`src/rtl/pattern_pkg.sv`:
```
// Shared types and constants for the pattern generator.
package pattern_pkg;

    typedef enum logic [1:0] {
        MODE_VBARS   = 2'd0,
        MODE_HBARS   = 2'd1,
        MODE_CHECKER = 2'd2,
        MODE_SOLID   = 2'd3
    } mode_e;

    localparam int BLACK    = 0;
    localparam int PIPE_LAT = 2;

endpackage

```
`src/rtl/pattern_gen_p_tile_counter.sv`:
```
// Divider-free tile position counter: sub-count within a tile plus tile index.
module tile_counter #(
    parameter int SPAN  = 40,
    parameter int IDX_W = 4,
    parameter int SUB_W = (SPAN > 1) ? $clog2(SPAN) : 1
) (
    input  logic             clock_i,
    input  logic             reset_i,
    input  logic             clear_i,
    input  logic             advance_i,
    output logic [SUB_W-1:0] sub_o,
    output logic [IDX_W-1:0] idx_o,
    output logic [IDX_W-1:0] idxNext_o
);

    logic [SUB_W-1:0] sub_q, sub_d;
    logic [IDX_W-1:0] idx_q, idx_d;

    always_comb begin
        sub_d = sub_q;
        idx_d = idx_q;
        if (clear_i) begin
            sub_d = '0;
            idx_d = '0;
        end else if (advance_i) begin
            if (sub_q == SUB_W'(SPAN - 1)) begin
                sub_d = '0;
                idx_d = idx_q + IDX_W'(1);
            end else begin
                sub_d = sub_q + SUB_W'(1);
            end
        end
    end

    always_ff @(posedge clock_i) begin
        if (reset_i) begin
            sub_q <= '0;
            idx_q <= '0;
        end else begin
            sub_q <= sub_d;
            idx_q <= idx_d;
        end
    end

    assign sub_o     = sub_q;
    assign idx_o     = idx_q;
    assign idxNext_o = idx_d;

endmodule

```
`src/rtl/pattern_gen_p.sv`:
```
// Test-pattern generator between the video timing generator and the DAC/HDMI output.
// Stage 1 picks a palette index, stage 2 looks it up; syncs are delayed to match.
module pattern_gen_p #(
    parameter int CNT_W     = 12,
    parameter int COLOR_W   = 8,
    parameter int H_ACTIVE  = 640,
    parameter int V_ACTIVE  = 480,
    parameter int BAR_W     = 40,
    parameter int BAR_H     = 30,
    parameter int PAL_DEPTH = 16,
    localparam int PAL_AW   = $clog2(PAL_DEPTH)
) (
    input  logic                 rfr_clk,
    input  logic                 reset,
    input  logic                 video_on,
    input  logic [CNT_W-1:0]     pixel_cnt,
    input  logic [CNT_W-1:0]     line_cnt,
    input  logic                 h_sync,
    input  logic                 v_sync,
    input  logic [1:0]           mode,
    input  logic                 scroll_en,
    input  logic [PAL_AW-1:0]    solid_idx,
    input  logic                 pal_we,
    input  logic [PAL_AW-1:0]    pal_addr,
    input  logic [3*COLOR_W-1:0] pal_data,
    output logic [COLOR_W-1:0]   p_red,
    output logic [COLOR_W-1:0]   p_green,
    output logic [COLOR_W-1:0]   p_blue,
    output logic                 h_sync_o,
    output logic                 v_sync_o
);

    import pattern_pkg::*;

    localparam int RGB_W = 3 * COLOR_W;
    localparam int XSUB_W = (BAR_W > 1) ? $clog2(BAR_W) : 1;
    localparam int YSUB_W = (BAR_H > 1) ? $clog2(BAR_H) : 1;
    localparam logic [RGB_W-1:0] BLACK_RGB = RGB_W'(BLACK);

    function automatic logic [COLOR_W-1:0] greyLevel(input int entry);
        return COLOR_W'(entry) << (COLOR_W - PAL_AW);
    endfunction

    logic              frameStart;
    logic              lineEnd;
    mode_e             mode_q, mode_d;
    logic [PAL_AW-1:0] offset_q, offset_d;
    logic              armed_q, armed_d;

    logic [XSUB_W-1:0] xSub;
    logic [YSUB_W-1:0] ySub;
    logic [PAL_AW-1:0] xIdx, xIdxNext, yIdx, yIdxNext;
    logic [PAL_AW-1:0] col, row;
    logic              unusedTile;

    logic [PAL_AW-1:0] idx_q, idx_d;
    logic              active_q, active_d;
    logic [RGB_W-1:0]  rgb_q;
    logic [PIPE_LAT-1:0] hsPipe_q, vsPipe_q;
    logic [RGB_W-1:0]  palette_q [PAL_DEPTH];

    assign frameStart = (pixel_cnt == '0) && (line_cnt == '0);
    assign lineEnd    = (pixel_cnt == CNT_W'(H_ACTIVE - 1));

    tile_counter #(
        .SPAN  (BAR_W),
        .IDX_W (PAL_AW),
        .SUB_W (XSUB_W)
    ) u_xTile (
        .clock_i   (rfr_clk),
        .reset_i   (reset),
        .clear_i   (pixel_cnt == '0),
        .advance_i (1'b1),
        .sub_o     (xSub),
        .idx_o     (xIdx),
        .idxNext_o (xIdxNext)
    );

    tile_counter #(
        .SPAN  (BAR_H),
        .IDX_W (PAL_AW),
        .SUB_W (YSUB_W)
    ) u_yTile (
        .clock_i   (rfr_clk),
        .reset_i   (reset),
        .clear_i   (frameStart),
        .advance_i (lineEnd),
        .sub_o     (ySub),
        .idx_o     (yIdx),
        .idxNext_o (yIdxNext)
    );

    // Column advances with the pixel being sampled; the row only moves after a line ends.
    assign col = xIdxNext;
    assign row = frameStart ? '0 : yIdx;
    assign unusedTile = ^{xSub, ySub, xIdx, yIdxNext};

    always_comb begin
        mode_d   = mode_q;
        offset_d = offset_q;
        armed_d  = armed_q;
        if (frameStart) begin
            mode_d  = mode_e'(mode);
            armed_d = 1'b1;
            if (scroll_en) begin
                offset_d = offset_q + PAL_AW'(1);
            end
        end
    end

    always_comb begin
        idx_d = '0;
        unique case (mode_d)
            MODE_VBARS:   idx_d = col + offset_d;
            MODE_HBARS:   idx_d = row + offset_d;
            MODE_CHECKER: idx_d = col + row + offset_d;
            MODE_SOLID:   idx_d = solid_idx;
            default:      idx_d = '0;
        endcase
        active_d = video_on
                && (pixel_cnt < CNT_W'(H_ACTIVE))
                && (line_cnt < CNT_W'(V_ACTIVE))
                && armed_d;
    end

    always_ff @(posedge rfr_clk) begin
        if (reset) begin
            mode_q   <= MODE_VBARS;
            offset_q <= '0;
            armed_q  <= 1'b0;
            idx_q    <= '0;
            active_q <= 1'b0;
        end else begin
            mode_q   <= mode_d;
            offset_q <= offset_d;
            armed_q  <= armed_d;
            idx_q    <= idx_d;
            active_q <= active_d;
        end
    end

    // Palette lookup sees the pre-write contents when written in the same cycle.
    always_ff @(posedge rfr_clk) begin
        if (reset) begin
            for (int i = 0; i < PAL_DEPTH; i++) begin
                palette_q[i] <= {3{greyLevel(i)}};
            end
        end else if (pal_we) begin
            palette_q[pal_addr] <= pal_data;
        end
    end

    always_ff @(posedge rfr_clk) begin
        if (reset) begin
            rgb_q    <= BLACK_RGB;
            hsPipe_q <= '0;
            vsPipe_q <= '0;
        end else begin
            rgb_q    <= active_q ? palette_q[idx_q] : BLACK_RGB;
            hsPipe_q <= {hsPipe_q[PIPE_LAT-2:0], h_sync};
            vsPipe_q <= {vsPipe_q[PIPE_LAT-2:0], v_sync};
        end
    end

    assign p_red    = rgb_q[RGB_W-1 -: COLOR_W];
    assign p_green  = rgb_q[2*COLOR_W-1 -: COLOR_W];
    assign p_blue   = rgb_q[COLOR_W-1:0];
    assign h_sync_o = hsPipe_q[PIPE_LAT-1];
    assign v_sync_o = vsPipe_q[PIPE_LAT-1];

endmodule

```
`config.mk`:
```
export PLATFORM = ihp-sg13g2
export DESIGN_NAME = pattern_gen_p
export DESIGN_NICKNAME = d
export VERILOG_FILES = /design/src/rtl/pattern_pkg.sv /design/src/rtl/pattern_gen_p_tile_counter.sv /design/src/rtl/pattern_gen_p.sv
export SDC_FILE = /design/constraint.sdc
export NUM_CORES = 1
export LEC_CHECK = 0
export BUFFER_PORTS_ARGS = -buffer_cell sg13g2_buf_2
export CORE_MARGIN = 25
export CORE_UTILIZATION = 38
export CTS_CLUSTER_DIAMETER = 100
export DETAILED_ROUTE_END_ITERATION = 10
export PLACE_DENSITY = 0.62
export SLEW_MARGIN = 10
export SYNTH_ARGS = -nofsm -noshare
export SYNTH_HDL_FRONTEND = slang
export SYNTH_SLANG_ARGS = --single-unit
```
`constraint.sdc`:
```
create_clock -name rfr_clk -period 2.5 [get_ports rfr_clk]
set_input_delay 0.5 -clock rfr_clk [delete_from_list [all_inputs] [get_ports rfr_clk]]
set_output_delay 0.5 -clock rfr_clk [all_outputs]
set_load 0.01 [all_outputs]
```
# Word level (Yosys, flattened, before mapping)
# Memory sizes are Yosys's and may differ from the RTL's. A register that Yosys moved wholly into a read port is not among the register bits.
# Index checks and enable logic that the tools add are counted.
[op_classes] add_sub_neg=9 magnitude_cmp=2 eq_ne=6 n_mux=17 bitwise_logic=1 n_reduce_logical=12
[op_table] op="$logic_not A12 Y1" n=2
[op_table] op="$mux W24" n=1
[op_table] op="$mux W4" n=6
[op_table] op="$reduce_or A24 Y1" n=1
[op_table] op="$add A4 B4 Y4" n=4
[op_table] op="$pmux W4 S4" n=1
[op_table] op="$add A4 B1 Y4 const B" n=3
[op_table] op="$eq A12 B10 Y1 const B" n=1
[op_table] op="$lt A12 B10 Y1 const B" n=1
[op_table] op="$lt A12 B9 Y1 const B" n=1
[op_table] op="$mux W1" n=7
[op_table] op="$add A6 B1 Y6 const B" n=1
[op_table] op="$eq A6 B6 Y1 const B" n=1
[op_table] op="$add A5 B1 Y5 const B" n=1
[op_table] op="$eq A5 B5 Y1 const B" n=1
[op_table] op="$mux W5" n=1
[op_table] op="$eq A2 B2 Y1 const B" n=2
[op_table] op="$logic_and A1 B1 Y1" n=4
[op_table] op="$reduce_or A2 Y1" n=2
[op_table] op="$reduce_or A3 Y1" n=1
[op_table] op="$eq A2 B1 Y1 const B" n=1
[op_table] op="$logic_not A2 Y1" n=1
[op_table] op="$mux W2" n=1
[op_table] op="$reduce_and A2 Y1" n=1
[op_table] op="$not A1 Y1" n=1
[word_totals] ff_bits=35 mem_bits_rw=384 inputBits=65 output_inout_bits=26 wordCells=59 memories=1
[memory_table] memory="palette_q" words=16 word_bits=24 read_ports=1 rd_clocked_by_memory_dff=1 wr=16 line="pattern_gen_p.sv:60" rtl="logic [RGB_W-1:0] palette_q [PAL_DEPTH];"

# Depth between registers and ports, before layout
[depth] depth_word=6 mapped_depth=13 ltp_nobuf=10

# Hierarchy
# Synthesis repeated with hierarchy kept, for this count alone.
[unflattened] hier_cells=2137 area_unflattened_um2=39366.9
[modules_own_cells] module="pattern_gen_p" instances=1 cells_each=2029 area_per_inst_um2=37576.1 seq_area_each_um2=20771.3
[modules_own_cells] module="tile_counter at u_xTile" instances=1 cells_each=55 area_per_inst_um2=927.2 seq_area_each_um2=489.9
[modules_own_cells] module="tile_counter at u_yTile" instances=1 cells_each=53 area_per_inst_um2=863.7 seq_area_each_um2=440.9

# Worst setup path before layout
# No wires, ideal clock.
[synth_path] path_type="input -> register" start="input pixel_cnt[9]" end="register idx_q[3]" setup_ns=0.127 arrival_time_ns=1.902 required_ns=2.373 slack_ns=0.471 stages=13 n_path_buf=3 path_cell_list="nor4_2 -> nand4_1 -> buf_4 -> or2_2 -> buf_8 -> a22oi_1 -> buf_4 -> nand2_1 -> a221oi_1 -> o21ai_1 -> mux2_1 -> nand4_1 -> o21ai_1"
[synth_via] elab_chain_len=6 elab_cells_between_ends=15 cone_classes="add/sub: 4; eq/ne: 3; mux: 5; reduce/logical: 3"
[synth_lines] item="from (decl)" line="pattern_gen_p.sv:16" rtl="input logic [CNT_W-1:0] pixel_cnt,"
[synth_lines] item="$logic_not A12 Y1 *" line="pattern_gen_p.sv:62, pattern_gen_p.sv:72"
[synth_lines] item="$logic_and A1 B1 Y1" line="pattern_gen_p.sv:62" rtl="assign frameStart = (pixel_cnt == '0) && (line_cnt == '0);"
[synth_lines] item="$mux W4" line="pattern_gen_p.sv:95" rtl="assign row = frameStart ? '0 : yIdx;"
[synth_lines] item="$add A4 B4 Y4 (2 in series)" line="pattern_gen_p.sv:116" rtl="MODE_CHECKER: idx_d = col + row + offset_d;"
[synth_lines] item="$pmux W4 S4 *" line="pattern_gen_p.sv:113" rtl="unique case (mode_d)"
[synth_lines] item="to (signal assigned)" line="pattern_gen_p.sv:137" rtl="idx_q <= idx_d;"
[synth_lines] item="to (decl)" line="pattern_gen_p.sv:56" rtl="logic [PAL_AW-1:0] idx_q, idx_d;"
# Every way passes the cells marked *; elsewhere a longest branch is shown, timed or not.
# A chain may end at the register's enable or synchronous reset.

# Worst setup path after layout
[layout_path] start="input pixel_cnt[6]" end="register idx_q[3]"
# Same word-level chain as after synthesis.

==> results.yml <==
cts:
  cts_buffer_depth: 3
  clkLatencyLatePin_ns: 0.33
  path_clk_slew_ns: 0.02
  cts_sinks: 443
  cts_setup_buffers: 0
  ctsHoldBuffers: 0
  root_buffer: "buf_16"
  htreeDepth: 4
  cts_made_buffers: 74
  cts_tree: "built"
  cts.repair.resized: 0
synth:
  ys_types: 37
  synth.avg_cell_area_um2: 18.7
  syn-cell-area_um2: 39900
  ys_ff_latch: 443
  ys_seq_area_frac: 0.544
  netlist.area_leader.share: 0.544
  synth_warnings: 1
  synth_area_leader_cell: "dfrbpq_1"
  synthTopCellsByArea: "dfrbpq_1 (54%), mux4_1 (11%), o21ai_1 (6.9%), nand2b_1 (6.8%), nand2_1 (5.6%)"
  syn_inst: 2130
setup_path:
  worstSetupEndpoint: "idx_q[3]"
  r2r-start: "u_xTile.sub_o[0]"
  regToRegEndpoint: "idx_q[3]"
  rr_worst_depth: 10
  arrival_ns: 2.18
  startpoint_type: "primary input"
  worstSetupPathType: "in -> reg"
  rrSetupSlack_ns: 0.55
  critPathLaunch: "pixel_cnt[6]"
  critPathCaptureType: "flip-flop"
  cp_max_fo: 6
  required_ns: 2.69
sta:
  worst_pin_slew_ns: 0.557
  drv_slew: 0
  setup-tns-final_ns: 0
  setup_viol: 0
  skew_ns: 0.0137
  max-slew-margin-rel: 0.778
  final-hold-violation-count: 0
  max_freq_mhz: 504
  rsz0062_at_grt: "no"
  whs_ns: 0.258
  period_share: 0.794
  drv_fanout: 1
  layout_min_cycle_time_ns: 1.99
floorplanning:
  start_util: 0.384
  die_area_um2: 140000
  die_w_um: 374
  pin_count: 91
  taps: 0
  core.rowCount: 85
  core_um2: 104000
  die_h_um: 374
power:
  p_seq_frac: 0.560
  vdd_drop_max_uv: 15200
  clkPwrFrac: 0.413
  p_int_mw: 14.4
  p_leak_nw: 3750
  switching_power_mw: 2.57
  sw_frac_of_total: 0.151
  power.density_nw_per_um2: 353
  power_mw: 17.0
  p_comb_frac: 0.027
final_layout:
  num-fill-cells: 5946
  regArea_um2: 21700
  area_growth_pct: 20.7
  finalNonFillerCells: 2820
  nNetsFinal: 2876
  num_antenna_cells: 0
  multi_input_area_um2: 16200
  layout-drive-gt1-share: 0.0791
global_routing:
  track_usage: 0.0761
  antenna_found_initial: 0
  grt_first_pass_wirelength_um: 124000
  gr-total-overflow: 0
  grt_pass1_vias: 17200
  grt_max_degree: 17
placed_design:
  io_buffers: 90
  dp.final_hpwl_um: 61100
  gp_congestion: 0.465
  placed_cells: 2735
status:
  outcome: "complete, but fails checks"
  violations: "fanout limit"
drt:
  via_per_inst: 5.86
  finalWirelength_um: 81200
  via_count: 16500
  wl_per_cell_um: 28.8
  remaining_drc_errors: 0
  dr.pass1.iters: 5
  antenna_left: 0
  drt_iter0_drc: 789
min_path:
  hold_path.startpoint: "vsPipe_q[0]"
  hold_class: "reg -> reg"
job:
  max-cap-violations: 0
## worst min path at each step
stage               cells past startpoint  slack (ns)           to
global placement                        1        0.25  vsPipe_q[1]
floorplan                               1        0.25  hsPipe_q[1]
detailed placement                      1        0.25  vsPipe_q[1]
finish                                  1        0.26  vsPipe_q[1]
CTS                                     2        0.25  vsPipe_q[0]
global route                            2        0.26  hsPipe_q[0]
## placed cells by master, fill, tap and decap left out
master      n
o21ai_1   305
nand2_1   308
nand3b_1    3
a21oi_2     3
nor3_1    104
mux4_1    120
a21oi_1   113
buf_2     122
buf_4       3
nor2b_2     1
and2_1      6
xnor2_1    23
inv_2       1
nor4_2      3
nand4_1     9
or2_2       1
or3_2       1
or2_1       1
nor4_1      6
nor3_2      2
inv_1      26
buf_8       2
mux2_1      5
a21o_1      1
tiehi     443
xor2_1      6
a221oi_1    4
dfrbpq_1  443
inv_4       1
a22oi_1     4
nor2b_1    36
or3_1       2
buf_16     82
nand2b_1  300
nor2_1     47
buf_1     261
nand3_1    17
nand2_2     1
and3_1      4
## through the flow
| stage | util | cell area, um2 | worst slack, ns |
|---|---|---|---|
| floorplan | - | 43100 | 0.471 |
| global placement | 0.428 | 44400 | 0.265 |
| finish | 0.464 | 48100 | 0.514 |
| CTS | 0.464 | 48100 | 0.558 |
| detailed placement | 0.428 | 44400 | 0.233 |
| global route | 0.464 | 48100 | 0.347 |
## power by group through the flow
stage / clock network, mW / logic [mW] / registers (mW)
after CTS: 7.11 / 0.444 / 9.52
after floorplan: 0 / 0.321 / 9.59
final: 7.03 / 0.455 / 9.52
after global routing: 7.38 / 0.508 / 9.53
after global placement: 0 / 0.436 / 9.59
after detailed placement: 0 / 0.442 / 9.60
## cells by family (layout without fill, tap and decap cells)
group	after synthesis	count (layout)	share of synthesized area
mux	125	125	0.117
simple gates	852	852	0.181
other cells	1	443	0.000182
xor+xnor	29	29	0.0106
flops	443	443	0.544
compound gates	430	430	0.0990
buf+inv	250	498	0.0483
## synthesized netlist by cell type, drive strengths merged
cell,instances
nand2,309
nand3b,3
mux2,5
buf,225
a22oi,4
nor3,106
a21oi,116
nor4,9
or2,2
nand4,9
or3,3
tiehi,1
xor2,6
nand2b,300
nand3,17
o21ai,305
and2,6
mux4,120
dfrbpq,443
nor2,47
a221oi,4
a21o,1
inv,25
xnor2,23
and3,4
nor2b,37
## per-layer routing
metal	wire length, um	part of all wire	GRT usage	up-vias
Metal5	0	0	0	-
Metal3	36000	0.44	0.123	293
Metal1	-	-	-	8679
Metal4	1610	0.020	0.000758	0
Metal2	43600	0.54	0.187	7564
## area by class of cell
type,instances,share of cell area
flip-flops and latches,443,0.451
repair buffers,388,0.0642
multi-input cells,1436,0.337
clock inverters,3,0.000490
tie cells,443,0.0668
inverters,25,0.00283
clock buffers,82,0.0773
## sequential cells by signal (all words and copies together) (netlist names)
name,cells
u_xTile.idx_o,4
u_yTile.sub_o,5
offset_q,4
rgb_q,24
hsPipe_q,2
u_yTile.idx_o,4
vsPipe_q,2
active_q,1
idx_q,4
palette_q,384
armed_q,1
mode_q,2
u_xTile.sub_o,6
## critical path, stage by stage
cell and delay, ns:
buf_2 0.06, nor4_1 0.20, nand4_1 0.19, or2_2 0.21, buf_1 0.14, nand2_1 0.12
nand3_1 0.13, a221oi_1 0.17, o21ai_1 0.14, mux2_1 0.16, nand4_1 0.09, o21ai_1 0.05
(Power assumes the default switching activity.)
